The PDK used here is ASAP7 with modified .lib files: the timing, capacitance and power values were changed, while the .lef, .gds and wire RC files are unchanged. All results below are for the modified .lib, and differ from what the original PDK gives.

[config.mk]
export PLATFORM = asap7
export DESIGN_NAME = alu_pipe
export DESIGN_NICKNAME = d
export VERILOG_FILES = /design/src/rtl/alu_pkg.sv /design/src/rtl/alu_flags.sv /design/src/rtl/alu_pipe.sv
export SDC_FILE = /design/constraint.sdc
export NUM_CORES = 1
export LEC_CHECK = 0
export BUFFER_PORTS_ARGS = -buffer_cell BUFx2_ASAP7_75t_R
export CAP_MARGIN = 10
export CORE_ASPECT_RATIO = 1.4
export CORE_MARGIN = 1.2
export CORE_UTILIZATION = 35
export CORNER = TC
export DETAILED_ROUTE_END_ITERATION = 16
export GPL_TIMING_DRIVEN = 0
export PLACE_DENSITY = 0.52
export SYNTH_ARGS = -nofsm -noshare
export SYNTH_HDL_FRONTEND = slang
export SYNTH_HIERARCHICAL = 1
export SYNTH_MINIMUM_KEEP_SIZE = 0
export SYNTH_SLANG_ARGS = --single-unit
export TC_NLDM_LIB_FILES = /design/modified/asap7sc7p5t_AO_RVT_TT_nldm_211120.lib /design/modified/asap7sc7p5t_INVBUF_RVT_TT_nldm_220122.lib /design/modified/asap7sc7p5t_OA_RVT_TT_nldm_211120.lib /design/modified/asap7sc7p5t_SIMPLE_RVT_TT_nldm_211120.lib /design/modified/asap7sc7p5t_SEQ_RVT_TT_nldm_220123.lib
[constraint.sdc]
# times in ps, capacitances in fF
create_clock -name clk -period 510 [get_ports clk]
set_clock_uncertainty 5 [all_clocks]
set_input_delay 102 -clock clk [delete_from_list [all_inputs] [get_ports clk]]
set_output_delay 102 -clock clk [all_outputs]
set_load 0.5 [all_outputs]
[src/rtl/alu_pkg.sv]
// Shared definitions for the pipelined ALU: opcodes, FSM state encoding and flag layout.
// Imported by the ALU top and its flag-generation sub-block.
package alu_pkg;

  localparam logic [2:0] OP_ADD  = 3'b000;
  localparam logic [2:0] OP_SUB  = 3'b001;
  localparam logic [2:0] OP_NEG  = 3'b010;
  localparam logic [2:0] OP_PASS = 3'b011;
  localparam logic [2:0] OP_MUL  = 3'b100;
  localparam logic [2:0] OP_NOP  = 3'b101;
  localparam logic [2:0] OP_RSV  = 3'b110;

  localparam logic [1:0] ST_IDLE = 2'd0;
  localparam logic [1:0] ST_MUL  = 2'd1;
  localparam logic [1:0] ST_DONE = 2'd2;

  // Bit positions match the packed struct below, so a flag bus can be indexed either way.
  localparam int FLAG_ZERO  = 0;
  localparam int FLAG_NEG   = 1;
  localparam int FLAG_CARRY = 2;
  localparam int FLAG_OVF   = 3;
  localparam int FLAG_W     = 4;

  typedef struct packed {
    logic ovf;
    logic carry;
    logic neg;
    logic zero;
  } alu_flags_t;

endpackage

[src/rtl/alu_flags.sv]
// Carry and signed-overflow generation for every opcode, shared by the
// single-cycle path and the multiplier completion step.
module alu_flags
  import alu_pkg::*;
#(
  parameter int WIDTH = 32
) (
  input  logic [2:0]       op_i,
  input  logic [WIDTH-1:0] a_i,
  input  logic [WIDTH-1:0] b_i,
  input  logic [WIDTH:0]   sum_i,
  input  logic [WIDTH:0]   diff_i,
  input  logic             mulHiNz_i,
  output logic             carry_o,
  output logic             ovf_o
);

  localparam logic [WIDTH-1:0] MOST_NEG = {1'b1, {(WIDTH-1){1'b0}}};

  logic signA;
  logic signB;

  assign signA = a_i[WIDTH-1];
  assign signB = b_i[WIDTH-1];

  // diff_i is B-A computed one bit wider, so its top bit is the borrow.
  always_comb begin
    carry_o = 1'b0;
    ovf_o   = 1'b0;
    case (op_i)
      OP_ADD: begin
        carry_o = sum_i[WIDTH];
        ovf_o   = (signA == signB) && (sum_i[WIDTH-1] != signB);
      end
      OP_SUB: begin
        carry_o = ~diff_i[WIDTH];
        ovf_o   = (signA != signB) && (diff_i[WIDTH-1] != signB);
      end
      OP_NEG: begin
        ovf_o = (b_i == MOST_NEG);
      end
      OP_MUL: begin
        carry_o = mulHiNz_i;
      end
      default: begin
        carry_o = 1'b0;
        ovf_o   = 1'b0;
      end
    endcase
  end

endmodule

[src/rtl/alu_pipe.sv]
// Registered ALU with valid/ready handshakes on both sides and a bit-serial
// shift-add multiplier; single-cycle ops complete in one cycle, MUL in WIDTH.
module alu_pipe
  import alu_pkg::*;
#(
  parameter int WIDTH  = 32,
  parameter bit MUL_EN = 1'b1
) (
  input  logic             clk,
  input  logic             rst_n,
  input  logic             in_valid,
  output logic             in_ready,
  input  logic [2:0]       op,
  input  logic [WIDTH-1:0] a,
  input  logic [WIDTH-1:0] b,
  output logic             out_valid,
  input  logic             out_ready,
  output logic [WIDTH-1:0] result,
  output logic             zero,
  output logic             neg,
  output logic             carry,
  output logic             ovf,
  output logic             busy
);

  localparam int CNT_W = $clog2(WIDTH + 1);

  logic [1:0]         state_q, state_d;
  logic [WIDTH-1:0]   result_q, result_d;
  alu_flags_t         flags_q, flags_d;
  logic [2*WIDTH-1:0] acc_q, acc_d;
  logic [2*WIDTH-1:0] mcand_q, mcand_d;
  logic [WIDTH-1:0]   mplier_q, mplier_d;
  logic [CNT_W-1:0]   cnt_q, cnt_d;

  logic               accept;
  logic               opIsMul;
  logic [2:0]         opEff;
  logic [2:0]         flagsOp;
  logic [WIDTH:0]     sum;
  logic [WIDTH:0]     diff;
  logic [WIDTH-1:0]   singleResult;
  logic [2*WIDTH-1:0] mulAddend;
  logic [2*WIDTH-1:0] product;
  logic               lastIter;
  logic               flagCarry;
  logic               flagOvf;

  assign in_ready  = (state_q == ST_IDLE) || ((state_q == ST_DONE) && out_ready);
  assign accept    = in_valid && in_ready;
  assign out_valid = (state_q == ST_DONE);
  assign busy      = (state_q == ST_MUL);
  assign result    = result_q;
  assign zero      = flags_q.zero;
  assign neg       = flags_q.neg;
  assign carry     = flags_q.carry;
  assign ovf       = flags_q.ovf;

  // With the multiplier compiled out, MUL is folded onto the reserved encoding.
  assign opIsMul = MUL_EN && (op == OP_MUL);
  assign opEff   = ((op == OP_MUL) && !MUL_EN) ? OP_RSV : op;

  assign sum  = {1'b0, b} + {1'b0, a};
  assign diff = {1'b0, b} - {1'b0, a};

  assign mulAddend = mplier_q[0] ? mcand_q : '0;
  assign product   = acc_q + mulAddend;
  assign lastIter  = (cnt_q == CNT_W'(WIDTH - 1));

  always_comb begin
    singleResult = '0;
    case (opEff)
      OP_ADD:  singleResult = sum[WIDTH-1:0];
      OP_SUB:  singleResult = diff[WIDTH-1:0];
      OP_NEG:  singleResult = '0 - b;
      OP_PASS: singleResult = a;
      default: singleResult = '0;
    endcase
  end

  assign flagsOp = (state_q == ST_MUL) ? OP_MUL : opEff;

  alu_flags #(.WIDTH(WIDTH)) u_flags (
    .op_i      (flagsOp),
    .a_i       (a),
    .b_i       (b),
    .sum_i     (sum),
    .diff_i    (diff),
    .mulHiNz_i (|product[2*WIDTH-1:WIDTH]),
    .carry_o   (flagCarry),
    .ovf_o     (flagOvf)
  );

  // Result and flags only move on an accept or on multiplier completion,
  // which keeps them stable while a DONE result waits for out_ready.
  always_comb begin
    state_d  = state_q;
    result_d = result_q;
    flags_d  = flags_q;
    acc_d    = acc_q;
    mcand_d  = mcand_q;
    mplier_d = mplier_q;
    cnt_d    = cnt_q;
    case (state_q)
      ST_MUL: begin
        acc_d    = product;
        mcand_d  = mcand_q << 1;
        mplier_d = mplier_q >> 1;
        cnt_d    = cnt_q + CNT_W'(1);
        if (lastIter) begin
          state_d       = ST_DONE;
          result_d      = product[WIDTH-1:0];
          flags_d.zero  = (product[WIDTH-1:0] == '0);
          flags_d.neg   = product[WIDTH-1];
          flags_d.carry = flagCarry;
          flags_d.ovf   = flagOvf;
        end
      end
      default: begin
        if (accept) begin
          if (opIsMul) begin
            state_d  = ST_MUL;
            acc_d    = '0;
            mcand_d  = {{WIDTH{1'b0}}, b};
            mplier_d = a;
            cnt_d    = '0;
          end else begin
            state_d       = ST_DONE;
            result_d      = singleResult;
            flags_d.zero  = (singleResult == '0);
            flags_d.neg   = singleResult[WIDTH-1];
            flags_d.carry = flagCarry;
            flags_d.ovf   = flagOvf;
          end
        end else if ((state_q == ST_DONE) && out_ready) begin
          state_d = ST_IDLE;
        end
      end
    endcase
  end

  always_ff @(posedge clk or negedge rst_n) begin
    if (!rst_n) begin
      state_q  <= ST_IDLE;
      result_q <= '0;
      flags_q  <= '{ovf: 1'b0, carry: 1'b0, neg: 1'b0, zero: 1'b1};
      acc_q    <= '0;
      mcand_q  <= '0;
      mplier_q <= '0;
      cnt_q    <= '0;
    end else begin
      state_q  <= state_d;
      result_q <= result_d;
      flags_q  <= flags_d;
      acc_q    <= acc_d;
      mcand_q  <= mcand_d;
      mplier_q <= mplier_d;
      cnt_q    <= cnt_d;
    end
  end

endmodule

[asap7_excerpts/config.mk]
# Excerpt of asap7/config.mk
# The design's config.mk overrides what is set with ?=.
export DONT_USE_CELLS          = *x1p*_ASAP7* *xp*_ASAP7*
export DONT_USE_CELLS          += SDF* ICG*
export MIN_ROUTING_LAYER       ?= M2
export MIN_CLK_ROUTING_LAYER   ?= M4
export MAX_ROUTING_LAYER       ?= M7
[asap7_excerpts/tech.lef]
# Excerpt of asap7/lef/asap7_tech_1x_201209.lef
LAYER M2
  TYPE ROUTING ;
  DIRECTION HORIZONTAL ;
  WIDTH 0.018 ;
  PITCH 0.045 0.036 ;
END M2
LAYER M3
  TYPE ROUTING ;
  DIRECTION VERTICAL ;
  PITCH 0.036 ;
  WIDTH 0.018 ;
END M3
LAYER M4
  TYPE ROUTING ;
  DIRECTION HORIZONTAL ;
  PITCH 0.048 ;
  WIDTH 0.024 ;
END M4
LAYER M5
  TYPE ROUTING ;
  DIRECTION VERTICAL ;
  PITCH 0.048 ;
  WIDTH 0.024 ;
END M5
LAYER M6
  TYPE ROUTING ;
  DIRECTION HORIZONTAL ;
  PITCH 0.064 ;
  WIDTH 0.032 ;
END M6
LAYER M7
  TYPE ROUTING ;
  DIRECTION VERTICAL ;
  PITCH 0.064 ;
  WIDTH 0.032 ;
  TYPE ROUTING ;
  DIRECTION VERTICAL ;
END M7
# Excerpt of asap7/lef/asap7sc7p5t_28_R_1x_220121a.lef
SITE asap7sc7p5t
  CLASS CORE ;
  SIZE 0.054 BY 0.270 ;
END asap7sc7p5t
[asap7_excerpts/setRC.tcl]
# Excerpt of asap7/setRC.tcl
# Resistance in kohm and capacitance in fF, per um of wire. Final timing uses extracted values instead.
set_layer_rc -layer M2 -resistance 4.62311E-02 -capacitance 1.84542E-01
set_layer_rc -layer M3 -resistance 3.63251E-02 -capacitance 1.53955E-01
set_layer_rc -layer M4 -resistance 2.03083E-02 -capacitance 1.89434E-01
set_layer_rc -layer M5 -resistance 1.93005E-02 -capacitance 1.71593E-01
set_layer_rc -layer M6 -resistance 1.18619E-02 -capacitance 1.76146E-01
set_layer_rc -layer M7 -resistance 1.25311E-02 -capacitance 1.47030E-01
set_wire_rc -signal -resistance 3.23151E-02 -capacitance 1.73323E-01
set_wire_rc -clock -resistance 5.13971E-02 -capacitance 1.44549E-01
[asap7_excerpts/modified/cells.lib]
/* modified .lib: these are not the original PDK's values */
/* Excerpt of the modified library that the flow read. Cells: for some kinds of gate, the type with
   the most total area after synthesis of run 1. Some cells of the worst setup path after layout of
   run 1 are included. Delay tables are given for some arcs of that path, cut to the rows and
   columns near its slews and loads. Of an arc's conditions, only those that set its delay on the
   path are kept. Further tables are examples, with their first few index points only. All files
   have the units and conditions of the first. Everything else is left out. */
/* /design/modified/asap7sc7p5t_AO_RVT_TT_nldm_211120.lib (modified) */
library (asap7sc7p5t_AO_RVT_TT_nldm_211120) {
  delay_model : table_lookup;
  capacitive_load_unit (1,ff);
  leakage_power_unit : "1pW";
  time_unit : "1ps";
  voltage_unit : "1V";
  nom_voltage : 0.7;
  lu_table_template (delay_template_7x7_x1) {
    variable_1 : input_net_transition;
    variable_2 : total_output_net_capacitance;
  }
  cell (AO21x1_ASAP7_75t_R) {
    area : 0.08748;
    leakage_power () {
      value : 63.0932;
    }
    pin (Y) {
      direction : output;
      function : "(A1 * A2) + (B)";
      timing () {
        related_pin : "A1";
        timing_sense : positive_unate;
        timing_type : combinational;
        cell_fall (delay_template_7x7_x1) {
          index_1 ("10, 20, 40");
          index_2 ("0.72, 1.44, 2.88");
          values ( \
            "10.7959, 12.3472, 15.0343", \
            "12.4579, 14.0032, 16.6918", \
            "15.259, 16.8569, 19.5821" \
          );
        }
      }
    }
    pin (A1) {
      direction : input;
      capacitance : 0.606067;
    }
    pin (A2) {
      direction : input;
      capacitance : 0.621322;
    }
    pin (B) {
      direction : input;
      capacitance : 0.622103;
    }
  }
}
/* /design/modified/asap7sc7p5t_INVBUF_RVT_TT_nldm_220122.lib (modified) */
library (asap7sc7p5t_INVBUF_RVT_TT_nldm_211120) {
  lu_table_template (delay_template_7x7_x1) {
    variable_1 : input_net_transition;
    variable_2 : total_output_net_capacitance;
  }
  power_lut_template (power_template_7x7_x1) {
    variable_1 : input_transition_time;
    variable_2 : total_output_net_capacitance;
  }
  cell (BUFx10_ASAP7_75t_R) {
    area : 0.20412;
    pin (Y) {
      direction : output;
      function : "A";
      timing () {
        related_pin : "A";
        timing_sense : positive_unate;
        timing_type : combinational;
        cell_fall (delay_template_7x7_x1) {
          index_1 ("5, 10, 20");
          index_2 ("11.52, 23.04, 46.08");
          values ( \
            "15.7767, 18.9028, 24.3222", \
            "16.9526, 20.0719, 25.4987", \
            "19.2881, 22.4141, 27.8461" \
          );
        }
      }
    }
    pin (A) {
      direction : input;
      capacitance : 0.989691;
    }
  }
  cell (BUFx2_ASAP7_75t_R) {
    area : 0.0729;
    leakage_power () {
      value : 96.8625;
    }
    pin (Y) {
      direction : output;
      function : "A";
      internal_power () {
        related_pin : "A";
        rise_power (power_template_7x7_x1) {
          index_1 ("5, 10");
          index_2 ("1.44, 2.88, 5.76");
          values ( \
            "0.156414, 0.163894, 0.170648", \
            "0.153133, 0.159992, 0.167641" \
          );
        }
      }
    }
    pin (A) {
      direction : input;
      capacitance : 0.438109;
    }
  }
  cell (INVx1_ASAP7_75t_R) {
    area : 0.04374;
    leakage_power () {
      value : 40.4155;
    }
    pin (Y) {
      direction : output;
      function : "!A";
      timing () {
        related_pin : "A";
        timing_sense : negative_unate;
        timing_type : combinational;
        cell_rise (delay_template_7x7_x1) {
          index_1 ("5, 10, 20");
          index_2 ("0.72, 1.44, 2.88");
          values ( \
            "5.66386, 8.06982, 12.7719", \
            "7.13348, 9.52504, 14.1966", \
            "9.50642, 12.5203, 17.355" \
          );
        }
      }
    }
    pin (A) {
      direction : input;
      capacitance : 0.694319;
    }
  }
}
/* /design/modified/asap7sc7p5t_OA_RVT_TT_nldm_211120.lib (modified) */
library (asap7sc7p5t_OA_RVT_TT_nldm_211120) {
  lu_table_template (delay_template_7x7_x1) {
    variable_1 : input_net_transition;
    variable_2 : total_output_net_capacitance;
  }
  cell (OA21x2_ASAP7_75t_R) {
    area : 0.10206;
    leakage_power () {
      value : 71.1288;
    }
    pin (Y) {
      direction : output;
      function : "(A1 * B) + (A2 * B)";
      timing () {
        related_pin : "A1";
        timing_sense : positive_unate;
        timing_type : combinational;
        cell_fall (delay_template_7x7_x1) {
          index_1 ("20, 40");
          index_2 ("1.44, 2.88");
          values ( \
            "15.4786, 17.4233", \
            "18.0537, 20.0119" \
          );
        }
      }
    }
    pin (A1) {
      direction : input;
      capacitance : 0.515856;
    }
    pin (A2) {
      direction : input;
      capacitance : 0.543949;
    }
    pin (B) {
      direction : input;
      capacitance : 0.532568;
    }
  }
}
/* /design/modified/asap7sc7p5t_SIMPLE_RVT_TT_nldm_211120.lib (modified) */
library (asap7sc7p5t_SIMPLE_RVT_TT_nldm_211120) {
  lu_table_template (delay_template_7x7_x1) {
    variable_1 : input_net_transition;
    variable_2 : total_output_net_capacitance;
  }
  power_lut_template (power_template_7x7_x1) {
    variable_1 : input_transition_time;
    variable_2 : total_output_net_capacitance;
  }
  cell (AND2x2_ASAP7_75t_R) {
    area : 0.08748;
    leakage_power () {
      value : 110.842;
    }
    pin (Y) {
      direction : output;
      function : "(A * B)";
      timing () {
        related_pin : "A";
        timing_sense : positive_unate;
        timing_type : combinational;
        cell_rise (delay_template_7x7_x1) {
          index_1 ("5, 10");
          index_2 ("1.44, 2.88");
          values ( \
            "18.0519, 21.3806", \
            "19.1771, 22.4958" \
          );
        }
      }
    }
    pin (A) {
      direction : input;
      capacitance : 0.526825;
    }
    pin (B) {
      direction : input;
      capacitance : 0.573691;
    }
  }
  cell (FAx1_ASAP7_75t_R) {
    area : 0.20412;
    pin (CON) {
      direction : output;
      function : "(!A * !B) + (!A * !CI) + (!B * !CI)";
      timing () {
        related_pin : "B";
        timing_sense : negative_unate;
        timing_type : combinational;
        when : "(!A * CI)";
        cell_rise (delay_template_7x7_x1) {
          index_1 ("20, 40, 80");
          index_2 ("1.44, 2.88");
          values ( \
            "17.7032, 24.2168", \
            "21.3117, 27.8262", \
            "27.808, 35.4367" \
          );
        }
      }
    }
    pin (SN) {
      direction : output;
      function : "(A * B * !CI) + (A * !B * CI) + (!A * B * CI) + (!A * !B * !CI)";
    }
    pin (A) {
      direction : input;
      capacitance : 1.62599;
    }
    pin (B) {
      direction : input;
      capacitance : 1.77707;
    }
    pin (CI) {
      direction : input;
      capacitance : 1.33007;
    }
  }
  cell (MAJx2_ASAP7_75t_R) {
    area : 0.13122;
    leakage_power () {
      value : 98.3205;
    }
    pin (Y) {
      direction : output;
      function : "(A * B) + (A * C) + (B * C)";
    }
    pin (A) {
      direction : input;
      capacitance : 0.53188;
    }
    pin (B) {
      direction : input;
      capacitance : 1.00366;
    }
    pin (C) {
      direction : input;
      capacitance : 0.853519;
    }
  }
  cell (NAND2x1_ASAP7_75t_R) {
    area : 0.08748;
    leakage_power () {
      value : 38.3189;
    }
    pin (Y) {
      direction : output;
      function : "(!A) + (!B)";
      timing () {
        related_pin : "B";
        timing_sense : negative_unate;
        timing_type : combinational;
        cell_rise (delay_template_7x7_x1) {
          index_1 ("20, 40");
          index_2 ("1.44, 2.88");
          values ( \
            "14.0951, 19.0273", \
            "18.9103, 25.1044" \
          );
        }
      }
    }
    pin (A) {
      direction : input;
      capacitance : 0.901067;
    }
    pin (B) {
      direction : input;
      capacitance : 0.901201;
    }
  }
  cell (NOR2x1_ASAP7_75t_R) {
    area : 0.08748;
    leakage_power () {
      value : 45.9552;
    }
    pin (Y) {
      direction : output;
      function : "(!A * !B)";
      timing () {
        related_pin : "B";
        timing_sense : negative_unate;
        timing_type : combinational;
        cell_fall (delay_template_7x7_x1) {
          index_1 ("5, 10");
          index_2 ("0.72, 1.44, 2.88");
          values ( \
            "5.20622, 6.95373, 10.2941", \
            "6.34262, 8.07919, 11.5114" \
          );
        }
      }
    }
    pin (A) {
      direction : input;
      capacitance : 0.75102;
    }
    pin (B) {
      direction : input;
      capacitance : 0.762885;
    }
  }
  cell (OR2x2_ASAP7_75t_R) {
    area : 0.08748;
    leakage_power () {
      value : 108.134;
    }
    pin (Y) {
      direction : output;
      function : "(A) + (B)";
    }
    pin (A) {
      direction : input;
      capacitance : 0.496583;
    }
    pin (B) {
      direction : input;
      capacitance : 0.510349;
    }
  }
  cell (OR4x1_ASAP7_75t_R) {
    area : 0.10206;
    pin (Y) {
      direction : output;
      function : "(A) + (B) + (C) + (D)";
      timing () {
        related_pin : "D";
        timing_sense : positive_unate;
        timing_type : combinational;
        cell_fall (delay_template_7x7_x1) {
          index_1 ("10, 20");
          index_2 ("0.72, 1.44");
          values ( \
            "29.0171, 32.142", \
            "30.4527, 33.5936" \
          );
        }
      }
    }
    pin (A) {
      direction : input;
      capacitance : 0.584252;
    }
    pin (B) {
      direction : input;
      capacitance : 0.540818;
    }
    pin (C) {
      direction : input;
      capacitance : 0.536821;
    }
    pin (D) {
      direction : input;
      capacitance : 0.555887;
    }
  }
  cell (TIEHIx1_ASAP7_75t_R) {
    area : 0.04374;
    leakage_power () {
      value : 0.534868;
    }
    pin (H) {
      direction : output;
      function : "1";
    }
  }
  cell (XNOR2x2_ASAP7_75t_R) {
    area : 0.16038;
    leakage_power () {
      value : 151.384;
    }
    pin (Y) {
      direction : output;
      function : "(A * B) + (!A * !B)";
      internal_power () {
        related_pin : "B";
        when : "!A";
        rise_power (power_template_7x7_x1) {
          index_1 ("5, 10");
          index_2 ("1.44, 2.88, 5.76");
          values ( \
            "0.617011, 0.626887, 0.636591", \
            "0.612022, 0.621489, 0.630838" \
          );
        }
      }
    }
    pin (A) {
      direction : input;
      capacitance : 0.739218;
    }
    pin (B) {
      direction : input;
      capacitance : 0.714664;
    }
  }
  cell (XOR2x2_ASAP7_75t_R) {
    area : 0.16038;
    pin (Y) {
      direction : output;
      function : "(A * !B) + (!A * B)";
      timing () {
        related_pin : "B";
        timing_sense : negative_unate;
        timing_type : combinational;
        when : "A";
        cell_fall (delay_template_7x7_x1) {
          index_1 ("5, 10");
          index_2 ("1.44, 2.88");
          values ( \
            "18.3481, 20.4188", \
            "19.1468, 21.2127" \
          );
        }
      }
    }
    pin (A) {
      direction : input;
      capacitance : 0.699836;
    }
    pin (B) {
      direction : input;
      capacitance : 0.738744;
    }
  }
}
/* /design/modified/asap7sc7p5t_SEQ_RVT_TT_nldm_220123.lib (modified) */
library (asap7sc7p5t_SEQ_RVT_TT_nldm_220123) {
  lu_table_template (delay_template_7x7) {
    variable_1 : input_net_transition;
    variable_2 : total_output_net_capacitance;
  }
  power_lut_template (passive_power_template_7x1) {
    variable_1 : input_transition_time;
  }
  cell (DFFASRHQNx1_ASAP7_75t_R) {
    area : 0.37908;
    leakage_power () {
      value : 219.302;
    }
    pin (QN) {
      direction : output;
      function : "IQN";
      timing () {
        related_pin : "CLK";
        timing_sense : non_unate;
        timing_type : rising_edge;
        cell_fall (delay_template_7x7) {
          index_1 ("5, 10, 20");
          index_2 ("0.72, 1.44");
          values ( \
            "38.1909, 42.4371", \
            "39.4403, 43.6963", \
            "41.8912, 46.1483" \
          );
        }
      }
    }
    pin (CLK) {
      direction : input;
      capacitance : 0.449012;
      internal_power () {
        when : "(!D * !RESETN * !SETN * !QN)";
        rise_power (passive_power_template_7x1) {
          index_1 ("5, 10");
          values ( \
            "0.320417, 0.31693" \
          );
        }
      }
    }
    pin (D) {
      direction : input;
      capacitance : 0.544829;
    }
    pin (RESETN) {
      direction : input;
      capacitance : 0.717596;
    }
    pin (SETN) {
      direction : input;
      capacitance : 1.04707;
    }
    ff (IQN,IQNN) {
      clear : "!SETN";
      clocked_on : "CLK";
      next_state : "!D";
      preset : "!RESETN";
    }
  }
}
(results with the modified .lib)
-- After elaboration in Yosys (flattened, before gate mapping)
Index checks and enable logic that the tools add are counted.
- add/sub/neg operators: 5
- eq/ne operators: 17
- mux-type cells: 30
- bitwise gates (word level): 1
- reduce and logical (&&, ||, !) cells: 17
- operators by type and width (cell ; number):
    64-bit 2-to-1 mux ; 7
    32-bit 2-to-1 mux ; 7
    32-bit one-hot mux with 4 select lines ; 1
    64-bit adder ; 1
    32-bit zero test ; 2
    32-bit by 32-bit adder with 33-bit output ; 1
    32-bit by 32-bit subtractor with 33-bit output ; 1
    32-bit == test (second input constant) ; 1
    32-bit OR reduction ; 1
    1-bit by 32-bit subtractor with 32-bit output (first input constant) ; 1
    6-bit 2-to-1 mux ; 3
    4-bit 2-to-1 mux ; 4
    2-bit 2-to-1 mux ; 5
    3-bit by 2-bit == test with 1-bit output (second input constant) ; 3
    6-bit by 1-bit adder with 6-bit output (second input constant) ; 1
    3-bit by 1-bit == test with 1-bit output (second input constant) ; 2
    3-bit == test (second input constant) ; 2
    6-bit by 5-bit == test with 1-bit output (second input constant) ; 1
    3-bit zero test ; 2
    1-bit one-hot mux with 3 select lines ; 2
    1-bit logical AND ; 4
    2-bit AND reduction ; 2
    2-bit nonzero test ; 2
    3-bit 2-to-1 mux ; 1
    other kinds (11) ; 13
- bits in registers: 204
- bits of input ports: 71
- output and inout port bits: 39

-- Depth between registers and ports, before layout
Gate-level depths: netlist of run 1.
- word-level depth: 7
- mapped depth: 28

-- Hierarchy
Netlist of run 1, hierarchy kept.
- by module, submodules not included (module ; instances ; cells each ; area an instance (sq um) ; sequential area each (sq um)):
    alu_pipe ; 1 ; 3089 ; 378.424 ; 76.953
    alu_flags ; 1 ; 31 ; 2.726 ; 0.000

-- Worst setup path before layout of run 1
No wires, ideal clock.
- kind: register to register
- from: reg mplier_q[0]
- to: reg flags_q (netlist bit carry)
- arrival: 562.5 ps
- data required time: 499.7 ps
- path slack: -62.7 ps
- stages on the path, launching flop included: 29
- cell sequence: DFFASRHQNx1 -> BUFx2 -> BUFx2 -> BUFx3 -> BUFx2 -> BUFx2 -> BUFx2 -> BUFx2 -> BUFx2 -> BUFx2 -> BUFx2 -> OR2x2 -> FAx1 -> AND3x1 -> NOR3x1 -> OAI21x1 -> AND4x1 -> NOR2x1 -> OR4x1 -> AO21x1 -> AO211x2 -> OR4x1 -> OR4x1 -> OR4x1 -> NAND2x1 -> OA21x2 -> OA21x2 -> NOR2x1 -> AO21x1
- word-level cells in the longest chain between the ends: 7
- elaborated cells on any way between the ends: 8
- classes of those cells: add/sub (1); mux (6); reduce/logical (1)
- RTL lines (element ; line ; text):
    start, declared ; alu_pipe.sv:33 ; logic [WIDTH-1:0] mplier_q, mplier_d;
    start signal, assigned ; alu_pipe.sv:157 ; mplier_q <= mplier_d;
    64-bit 2-to-1 mux (*) ; alu_pipe.sv:66 ; assign mulAddend = mplier_q[0] ? mcand_q : '0;
    64-bit adder (*) ; alu_pipe.sv:67 ; assign product = acc_q + mulAddend;
    32-bit OR reduction (*) ; alu_pipe.sv:89 ; .mulHiNz_i (|product[2*WIDTH-1:WIDTH]),
    1-bit one-hot mux with 3 select lines (*) ; alu_flags.sv:30 ; case (op_i)
    named net flagCarry ; alu_pipe.sv:46 ; logic flagCarry;
    4-bit 2-to-1 mux ; alu_pipe.sv:121 ; if (opIsMul) begin
    4-bit 2-to-1 mux ; alu_pipe.sv:120 ; if (accept) begin
    4-bit 2-to-1 mux (*) ; alu_pipe.sv:104 ; case (state_q)
    end signal, assigned ; alu_pipe.sv:146 ; flags_q <= '{ovf: 1'b0, carry: 1'b0, neg: 1'b0, zero: 1'b1};
    end signal, assigned ; alu_pipe.sv:154 ; flags_q <= flags_d;
    end, declared ; alu_pipe.sv:30 ; alu_flags_t flags_q, flags_d;
Mark *: on every way through the listed nets, which the timed path passes. The rest lies on a longest branch. The select of a mux whose other input is x is not followed.
A chain may end at the register's enable or synchronous reset.

-- Final worst setup path of run 1
Ends and elaborated chain as after synthesis.

-- Cells and area after synthesis of run 1, for the excerpt's cell types
- instances and area (cell ; number ; total area (sq um)):
    DFFASRHQNx1 ; 203 ; 76.953
    XNOR2x2 ; 240 ; 38.491
    BUFx2 ; 286 ; 20.849
    AO21x1 ; 206 ; 18.021
    OA21x2 ; 157 ; 16.023
    OR2x2 ; 170 ; 14.872
    AND2x2 ; 159 ; 13.909
    MAJx2 ; 90 ; 11.810
    NOR2x1 ; 135 ; 11.810
    NAND2x1 ; 123 ; 10.760
    INVx1 ; 238 ; 10.410
    OR4x1 ; 94 ; 9.594
    XOR2x2 ; 57 ; 9.142
    FAx1 ; 4 ; 0.816
    TIEHIx1 ; 1 ; 0.044
    other types (30) ; 957 ; 117.646
    total ; 3120 ; 381.150

-- Worst setup path after layout of run 1, arc by arc
Loads are pin plus wire capacitance. Wire resistance can move a delay away from a plain table lookup.
- kind: register to register
- clock arrival at the launching flip-flop: 54.8 ps
- arcs (cell ; arc ; edge in and out ; wire delay to the input (ps) ; input transition (ps) ; load (fF) ; arc delay (ps)):
    DFFASRHQNx1 ; CLK -> QN ; rise -> fall ; 0.0 ; 9.5 ; 0.55 ; 38.3
    BUFx3 ; A -> Y ; fall -> fall ; 0.0 ; 14.0 ; 4.56 ; 14.7
    BUFx10 ; A -> Y ; fall -> fall ; 2.0 ; 12.4 ; 22.59 ; 17.9
    BUFx4f ; A -> Y ; fall -> fall ; 2.2 ; 17.8 ; 31.86 ; 25.7
    OR3x1 ; A -> Y ; fall -> fall ; 2.6 ; 42.8 ; 2.81 ; 34.6
    FAx1 ; B -> CON ; fall -> rise ; 0.2 ; 20.7 ; 2.32 ; 21.7
    BUFx3 ; A -> Y ; rise -> rise ; 0.3 ; 34.4 ; 1.26 ; 15.2
    OA211x2 ; A2 -> Y ; rise -> rise ; 0.1 ; 5.8 ; 0.93 ; 13.6
    NOR3x1 ; C -> Y ; rise -> fall ; 0.1 ; 6.9 ; 3.07 ; 14.2
    OA21x2 ; A1 -> Y ; fall -> fall ; 0.7 ; 22.0 ; 2.79 ; 17.3
    OR5x1 ; C -> Y ; fall -> fall ; 0.7 ; 9.6 ; 2.80 ; 42.5
    AO21x1 ; A1 -> Y ; fall -> fall ; 0.4 ; 24.4 ; 2.33 ; 16.0
    AO21x1 ; A1 -> Y ; fall -> fall ; 0.6 ; 11.2 ; 0.93 ; 11.4
    NAND2x1 ; A -> Y ; fall -> rise ; 0.1 ; 5.7 ; 6.33 ; 26.2
    AO21x1 ; A1 -> Y ; rise -> rise ; 3.9 ; 56.5 ; 1.04 ; 13.5
    XOR2x2 ; B -> Y ; rise -> fall ; 0.1 ; 7.4 ; 2.56 ; 20.1
    OR4x1 ; D -> Y ; fall -> fall ; 0.5 ; 11.3 ; 1.28 ; 31.6
    OR4x1 ; C -> Y ; fall -> fall ; 0.2 ; 14.0 ; 2.44 ; 35.6
    NAND2x1 ; B -> Y ; fall -> rise ; 0.5 ; 20.6 ; 2.81 ; 18.6
    OA21x2 ; B -> Y ; rise -> rise ; 1.1 ; 30.4 ; 1.70 ; 15.6
    OA21x2 ; A2 -> Y ; rise -> rise ; 0.3 ; 8.1 ; 1.40 ; 11.8
    NOR2x1 ; B -> Y ; rise -> fall ; 0.3 ; 7.1 ; 0.75 ; 5.8
    AO21x1 ; A1 -> Y ; fall -> fall ; 0.1 ; 10.8 ; 0.87 ; 11.2
- arrival: 545.0 ps
- data required time: 553.9 ps
- path slack: 8.8 ps

(results with the modified .lib)
==> results.py, run 1 <==
metrics = {
    "place": {
        "placed_cell_area_um2": 403,
        "gp_congestion": 0.661,
        "hpwl_um": 10900,
        "dp.cells": 3728,
        "portBuffers": 84,
    },
    "finish": {
        "num_antenna_cells": 0,
        "syn2layout_area_growth_pct": 9.20,
        "nNetsFinal": 3464,
        "drive_gt1_share_pct": 42.7,
        "fin_cells": 3757,
        "fin_area_um2": 410,
    },
    "timing": {
        "final_hold_viol_count": 0,
        "slew_violations": 0,
        "maxSlewHeadroom_pct": 17.9,
        "setup_viol": 0,
        "period_share_pct": 98.3,
        "timing.fmax_mhz": 2000,
        "min_period_ps": 501,
        "tightest_slew_ps": 263,
        "rsz0062_at_grt": "no",
    },
    "clocking": {
        "clock-sinks": 203,
        "clockBufferDepth": 3,
        "clk_pin_slew_ps": 11,
        "cts_root_buf": "BUFx8",
        "clk-insertion-delay-late_ps": 56,
        "cts-buffers-inserted": 17,
        "h-tree-depth": 1,
        "cts_tree": "done",
    },
    "worst_setup_path": {
        "crit_path_max_fanout": 28,
        "arrival_ps": 545,
        "required_ps": 554,
        "startpoint_type": "flop",
        "crit_type": "reg2reg",
        "endpoint_kind": "flop",
    },
    "power": {
        "switchingPower_mw": 2.91,
        "seq_power_share_pct": 16.5,
        "comb_power_share_pct": 76.5,
        "clockPowerShare_pct": 7.0,
        "p_leak_nw": 187,
        "ir_drop_uv": 3960,
        "power-per-cell-area_mw_per_mm2": 15600,
        "switching_share_pct": 45.3,
        "cell_internal_pwr_mw": 3.51,
    },
    "route": {
        "wl_um": 13300,
        "drtIter0Drc": 721,
        "wl_per_cell_um": 3.54,
        "routed_via_density": 8.41,
        "ant_nets": 0,
        "drc": 0,
        "dr.pass1.iters": 6,
        "vias": 31614,
    },
    "global_route": {
        "grt_pass1_wl_um": 18500,
        "grt_start_max_net_pins": 75,
        "gr-total-overflow": 0,
        "track_usage_pct": 12.5,
        "grt_pass1_vias": 27690,
    },
    "floorplan": {
        "dieArea_mm2": 0.00124,
        "io_pins": 110,
        "core-area_mm2": 0.00107,
        "die_w_um": 30.1,
        "start_util_pct": 35.3,
        "die_y_um": 41.2,
        "rows": 143,
    },
    "outcome": {
        "outcome": "finished clean",
    },
    "synth": {
        "syn_inst": 3081,
        "syn_area_um2": 376,
        "synth_warnings": 33,
        "syn_area_per_cell_um2": 0.122,
    },
    "hold_path": {
        "hold_class": "reg2reg",
    },
    "job": {
        "maxCapViolCount": 0,
    },
}
[power groups by stage]
stage,Sequential (mW),Combinational (mW),Clock [mW]
floorplan,1.05,4.02,0
detailed placement,1.07,4.85,0
global placement,1.07,4.85,0
finish,1.06,4.91,0.447
CTS,1.06,4.87,0.450
global route,1.07,5.06,0.467
[placed cells by master, fill, tap and decap left out, drive strengths merged, types with 4 or more instances in the layout]
cell type and n:
OA31 14, AOI221 17, AO22 25, AND4 31, AND2 158, DFFASRHQN 203, AND5 13, XOR2 54
OA22 15, NAND3 17, OR3 143, TIEHI 203, AO33 5, OR5 29, XNOR2 213, FA 4
AOI22 6, AOI21 143, AO222 8, NOR3 19, BUF 401, OR2 170, NOR2 132, AO211 14
AND3 84, OA222 6, INV 240, AOI211 36, NAND2 123, OA21 155, AO21 205, MAJ 90
OAI22 20, AO31 10, AO221 26, OAI21 86, AO32 55, OA211 127, OR4 94
[state kept, by name, indices dropped and copies added, names as in the netlist]
signal    flops
mcand_q      64
mplier_q     32
cnt_q         6
acc_q        64
ovf           1
state_q       2
zero          1
result       32
carry         1
[metal layers]
layer	routed length, um	GRT usage (%)	up-vias
M2	4330	23.8	18481
M4	728	1.33	225
M7	16	0.115	-
M5	391	2.55	4
M3	7850	31.5	1535
M6	0	0	4
M1	-	-	11365
[final timing paths]
path | startpoint | to | slack [ps] | cells after the start
max in group asynchronous | rst_n | acc_q[57] | 332 | 3
worst max register to register | mplier_q[0] | carry | 9 | 22
min in group asynchronous | rst_n | mplier_q[25] | 41 | 1
worst max-delay path | mplier_q[0] | carry | 9 | 22
worst min-delay path | mplier_q[12] | mplier_q[11] | 31 | 1
worst min register to register | mplier_q[12] | mplier_q[11] | 31 | 1
[per-stage QoR]
stage / setup WS (ps) / power [mW] / TNS (ps) / util (%) / hold WS (ps)
2_1_floorplan: 0.467 / 5.07 / 0 / - / 31.8
3_3_place_gp: -135 / 5.92 / -283 / 37.7 / 32.8
3_5_place_dp: -137 / 5.91 / -296 / 37.8 / 33.5
4_1_cts: 0.660 / 6.37 / 0 / 38.5 / 29.6
5_1_grt: 0.471 / 6.59 / 0 / 38.5 / 31.6
6_report: 8.82 / 6.42 / 0 / 38.5 / 30.9
[worst max-delay path, cell delays in order (launching register included)]
cell and delay (ps):
DFFASRHQNx1 38, BUFx3 15, BUFx10 18, BUFx4f 26
OR3x1 35, FAx1 22, BUFx3 15, OA211x2 14
NOR3x1 14, OA21x2 17, OR5x1 42, AO21x1 16
AO21x1 11, NAND2x1 26, AO21x1 14, XOR2x2 20
OR4x1 32, OR4x1 36, NAND2x1 19, OA21x2 16
OA21x2 12, NOR2x1 6, AO21x1 11
[layout make-up]
type                    count  area [um^2]
clock inverters             5        0.729
plain buffers             280         21.3
clock buffers              24         6.43
multi-input cells        2351          267
repair buffers             97         8.08
fillers                  5698          655
inverters                 236         10.3
tie cells                 203         8.88
flip-flops and latches    203         77.0
well taps                 358         10.4
[repair_timing]
item	in CTS	in global routing
hold buffers	0	0
endpoints found under the setup margin	11	1
resized for setup	9	4
setup buffers	6	3
cloned	1	0
pin swaps	9	6
(Power assumes the default switching activity.)
==> run 2: changes to the inputs <==
- GPL_TIMING_DRIVEN: 0 -> default
(results with the modified .lib)
==> run 2 against run 1 <==
  * Critical path depth fell by 4
  * Clock-buffer cell count fell by 3
  * Non-clock buffer count fell by 182
  * Core utilization fell by 1.3 points
  * Combinational power fell by 10%
  * Register-to-register slack improved by 35 ps
  * Sequential power rose by 21%
  * Fmax rose by 7.5%
  * Global-route usage fell by 1.7 points
  * Die area did not move
  * Cell area fell by 3.4%
  * Routed wire length fell by 13%
  * Critical endpoint unchanged
  * Largest cell class unchanged
  * Highest routed layer is now M5
==> results.py, run 2 (synthesis gave the netlist of run 1 again) <==
metrics = {
    "route": {
        "vias": 30127,
        "dr.pass1.iters": 4,
        "wl_um": 11500,
        "ant_nets": 0,
        "routed_via_density": 8.43,
        "dr_wl_m3_um": 6630,
        "wl_m4_um": 618,
        "m2_length_um": 3950,
        "drc": 0,
        "wl_per_cell_um": 3.23,
        "drtIter0Drc": 693,
    },
    "finish": {
        "reg.largest.list": "acc_q x64, mcand_q x64",
        "seq_area_um2": 77.0,
        "multi_input_comb_area_um2": 267,
        "final_cell_mix": "INVx1 (235), XNOR2x2 (213), AO21x1 (205)",
        "drive_gt1_share_pct": 39.4,
        "syn2layout_area_growth_pct": 5.50,
        "nNetsFinal": 3281,
        "fin_util_pct": 37.2,
        "num_antenna_cells": 0,
        "fill_cells": 5581,
        "final_common_cell": "INVx1",
    },
    "worst_setup_path": {
        "crit_path_max_fanout": 31,
        "arrival_ps": 508,
        "crit_chain": "BUFx6f, BUFx6f, OR5x1, AND3x1, OR4x1, OR5x1, OA222x2, AND2x2, OA31x2, XNOR2x2, OR3x1, OR4x1, OR4x1, NAND2x1, OA21x2, OA21x2, NOR2x1, AO21x1",
        "endpoint_kind": "flop",
        "path_common_cell": "OR4x1",
        "path_depth": 18,
        "critPathTopFamily": "simple AND/OR/NAND/NOR gates",
        "cp_slowest_stage_delay_ps": 41,
        "crit_slowest_cell": "DFFASRHQNx1",
        "startpoint_type": "flop",
        "crit_type": "reg2reg",
        "crit_buf_inv": 2,
        "required_ps": 552,
        "r2r_cells": 18,
    },
    "floorplan": {
        "die_w_um": 30.1,
        "die_y_um": 41.2,
        "core-area_mm2": 0.00107,
        "rows": 143,
        "dieArea_mm2": 0.00124,
        "io_pins": 110,
        "start_util_pct": 35.3,
    },
    "global_route": {
        "gr-total-overflow": 0,
        "grt_pass1_wl_um": 16600,
        "track_usage_pct": 10.8,
        "grt_start_max_net_pins": 131,
        "grt_pass1_vias": 26845,
    },
    "power": {
        "seq_power_share_pct": 21.0,
        "comb_power_share_pct": 72.2,
        "cell_internal_pwr_mw": 3.37,
        "ir_drop_uv": 5350,
        "p_leak_nw": 177,
        "switching_share_pct": 44.7,
        "switchingPower_mw": 2.73,
        "clockPowerShare_pct": 6.9,
        "power-per-cell-area_mw_per_mm2": 15400,
    },
    "timing": {
        "min_period_ps": 466,
        "period_share_pct": 91.4,
        "slew_violations": 0,
        "final_hold_viol_count": 0,
        "worst_slack_ps": 43.9,
        "setup_viol": 0,
        "tns_ps": 0,
        "timing.fmax_mhz": 2150,
        "rsz0062_at_grt": "no",
        "maxSlewHeadroom_pct": 13.5,
        "tightest_slew_ps": 277,
        "hold_ws_ps": 31.9,
    },
    "clocking": {
        "clk-insertion-delay-late_ps": 54,
        "cts_tree": "done",
        "clockBufferDepth": 3,
        "cts_root_buf": "BUFx8",
        "h-tree-depth": 1,
        "cts_hold_repair.buffers": 0,
        "cts_resized": 0,
        "cts-buffers-inserted": 16,
        "clock-sinks": 203,
        "post-cts-setup-buffers": 0,
        "clk_pin_slew_ps": 13,
    },
    "place": {
        "hpwl_um": 9110,
        "gp_congestion": 0.655,
        "post-place-ws_ps": 34.0,
        "portBuffers": 109,
    },
    "hold_path": {
        "holdPathStages": 1,
        "hold_class": "reg2reg",
    },
    "job": {
        "maxCapViolCount": 0,
    },
    "outcome": {
        "outcome": "finished clean",
    },
}
run 2: cell types whose count changed in the layout (fill, tap and decap cells not counted), sizes merged:
| cell | change |
|---|---|
| CKINVDC | -1 |
| INV | +2 |
| BUF | -185 |
run 2: layer usage:
metal,vias to the layer above,part of all wire [%],track usage [%]
M7,-,0,0
M6,0,0,0
M5,0,3.0,2.19
M4,161,5.4,1.10
M3,1306,57,26.5
M2,17663,34,21.7
M1,10997,-,-
run 2: worst register-to-register path, stage delays in order (launching register included):
cell	delay [ps]
DFFASRHQNx1	41
BUFx6f	15
BUFx6f	30
OR5x1	51
AND3x1	32
OR4x1	40
OR5x1	36
OA222x2	19
AND2x2	20
OA31x2	14
XNOR2x2	19
OR3x1	22
OR4x1	28
OR4x1	34
NAND2x1	14
OA21x2	13
OA21x2	11
NOR2x1	5
AO21x1	11
run 2: power groups by stage:
| stage | logic [mW] | registers [mW] | clock network, mW |
|---|---|---|---|
| 2_1_floorplan | 4.02 | 1.05 | 0 |
| 3_3_place_gp | 4.39 | 1.29 | 0 |
| 3_5_place_dp | 4.38 | 1.29 | 0 |
| 4_1_cts | 4.40 | 1.28 | 0.426 |
| 5_1_grt | 4.57 | 1.31 | 0.442 |
| 6_report | 4.41 | 1.28 | 0.418 |
run 2: final timing paths:
check                            start            to  slack, ps
min in group asynchronous        rst_n  mplier_q[29]         59
max in group asynchronous        rst_n   mcand_q[45]        310
min reg2reg                mplier_q[5]   mplier_q[4]         32
max reg2reg                mplier_q[0]         carry         44
min                        mplier_q[5]   mplier_q[4]         32
max                        mplier_q[0]         carry         44
run 2: layout make-up:
| type | instances | area share [%] |
|---|---|---|
| Tap cell | 358 | 2.63 |
| Clock inverter | 6 | 0.132 |
| Inverter | 236 | 2.62 |
| Sequential cell | 203 | 19.4 |
| Clock buffer | 21 | 1.48 |
| Tie cell | 203 | 2.24 |
| Timing Repair Buffer | 195 | 4.12 |
| Multi-Input combinational cell | 2351 | 67.4 |
run 2: per-stage QoR:
| step | area [um^2] | instances | power [mW] |
|---|---|---|---|
| floorplan | 385 | 3283 | 5.07 |
| global placement | 390 | 3546 | 5.68 |
| detailed placement | 390 | 3546 | 5.67 |
| CTS | 396 | 3573 | 6.11 |
| global route | 396 | 3573 | 6.32 |
| finish | 396 | 3573 | 6.11 |
==> run 3: changes to the inputs <==
- PLACE_DENSITY: 0.52 -> default
(results with the modified .lib)
==> run 3 against run 2 <==
  * Sequential cell count stayed put
  * Global-route usage is 0.77 points lower
  * Critical endpoint unchanged
  * Sequential power hardly changed
  * Final cell count barely moved
  * Fmax is 1.4% lower
  * Largest cell class unchanged
==> results.py, run 3 (synthesis gave the netlist of run 1 again) <==
metrics = {
    "outcome": {
        "outcome": "finished clean",
    },
    "clocking": {
        "post-cts-setup-buffers": 0,
        "clockBufferDepth": 3,
        "cts-buffers-inserted": 16,
        "cts_tree": "done",
        "clock-sinks": 203,
        "h-tree-depth": 1,
        "cts_resized": 0,
        "cts_root_buf": "BUFx8",
        "clk-insertion-delay-late_ps": 55,
        "cts_hold_repair.buffers": 0,
        "clk_pin_slew_ps": 13,
    },
    "route": {
        "wl_per_cell_um": 3.01,
        "ant_nets": 0,
        "drtIter0Drc": 876,
        "drc": 0,
        "wl_um": 10800,
        "routed_via_density": 8.41,
        "vias": 30040,
        "dr.pass1.iters": 4,
    },
    "place": {
        "gp_congestion": 0.633,
        "portBuffers": 109,
        "hpwl_um": 8460,
    },
    "worst_setup_path": {
        "arrival_ps": 513,
        "ff2ff_setup_slack_ps": 37,
        "r2r_cells": 19,
        "crit_chain": "BUFx6f, BUFx6f, BUFx3, OR4x1, AO33x2, OR3x1, OR2x2, OA22x2, OA211x2, OA21x2, XNOR2x2, OR5x1, OR4x1, OR4x1, NAND2x1, OA21x2, OA21x2, NOR2x1, AO21x1",
        "cp_slowest_stage_delay_ps": 42,
        "endpoint_kind": "flop",
        "critPathTopFamily": "simple AND/OR/NAND/NOR gates",
        "required_ps": 551,
        "r2r-end": "carry",
        "crit_type": "reg2reg",
        "crit_buf_inv": 3,
        "r2r-start": "mplier_q[0]",
        "crit_slowest_cell": "DFFASRHQNx1",
        "startpoint_type": "flop",
        "crit_path_max_fanout": 25,
    },
    "floorplan": {
        "core-area_mm2": 0.00107,
        "io_pins": 110,
        "dieArea_mm2": 0.00124,
        "start_util_pct": 35.3,
        "rows": 143,
        "die_y_um": 41.2,
        "die_w_um": 30.1,
    },
    "hold_path": {
        "holdPathStages": 1,
        "hold_class": "reg2reg",
        "hold_path.startpoint": "mplier_q[21]",
        "holdPathEnd": "mplier_q[20]",
    },
    "timing": {
        "final_hold_viol_count": 0,
        "maxSlewHeadroom_pct": 35.7,
        "tightest_slew_ps": 206,
        "hold_ws_ps": 29.6,
        "tns_ps": 0,
        "period_share_pct": 92.7,
        "rsz0062_at_grt": "no",
        "setup_viol": 0,
        "min_period_ps": 473,
        "slew_violations": 0,
        "timing.fmax_mhz": 2120,
    },
    "global_route": {
        "track_usage_pct": 10.1,
        "gr-total-overflow": 0,
        "grt_pass1_vias": 26221,
        "grt_pass1_wl_um": 15600,
        "grt_start_max_net_pins": 81,
    },
    "finish": {
        "reg.largest.list": "acc_q x64, mcand_q x64",
        "final_common_cell": "INVx1",
        "num_antenna_cells": 0,
        "final_cell_mix": "INVx1 (235), XNOR2x2 (213), AO21x1 (205)",
        "fill_cells": 5397,
        "drive_gt1_share_pct": 39.4,
        "nNetsFinal": 3278,
        "syn2layout_area_growth_pct": 5.54,
    },
    "power": {
        "power-per-cell-area_mw_per_mm2": 15300,
        "p_leak_nw": 177,
        "ir_drop_uv": 3820,
    },
    "job": {
        "maxCapViolCount": 0,
    },
}
[run 3: through the flow]
stage	setup slack [ps]	total power [mW]	std cells	utilization [%]	area (um^2)
final	37.5	6.06	3571	37.2	396
after global routing	29.4	6.27	3571	37.2	396
after CTS	48.5	6.06	3571	37.2	396
after detailed placement	32.6	5.61	3543	36.6	390
after global placement	34.3	5.61	3543	36.6	390
after floorplan	0.467	5.07	3283	-	385
[run 3: where the power goes]
part | switching, mW | internal [mW] | total [mW]
Clock | 0.191 | 0.236 | 0.427
Combinational | 2.14 | 2.20 | 4.34
Sequential | 0.346 | 0.951 | 1.30
[run 3: layout make-up]
cell class / count / area [um^2] / share of cell area [%]
Timing Repair Buffer: 192 / 16.1 / 4.06
Multi-Input combinational cell: 2351 / 267 / 67.3
Sequential cell: 203 / 77.0 / 19.4
Tap cell: 358 / 10.4 / 2.63
Tie cell: 203 / 8.88 / 2.24
Inverter: 236 / 10.4 / 2.62
Clock inverter: 6 / 0.510 / 0.129
Clock buffer: 22 / 6.20 / 1.56
[run 3: worst max-delay path by stage]
stage | end | start | slack [ps] | cells after the start
final | carry | mplier_q[0] | 37 | 19
after global routing | carry | mplier_q[0] | 29 | 19
after CTS | carry | mplier_q[0] | 49 | 18
after detailed placement | zero | b[0] | 33 | 15
after global placement | zero | b[0] | 34 | 15
after floorplan | carry | mplier_q[0] | 0.5 | 28
[run 3: per-layer routing]
metal / share of wire [%] / wire [um] / vias up / track usage [%]
M1: - / - / 10992 / -
M4: 6.4 / 690 / 184 / 1.13
M5: 2.7 / 294 / 2 / 1.94
M2: 33 / 3570 / 17285 / 20.2
M6: 0 / 0 / 2 / 0.00504
M7: 0.056 / 6 / - / 0.0531
M3: 58 / 6200 / 1575 / 24.6
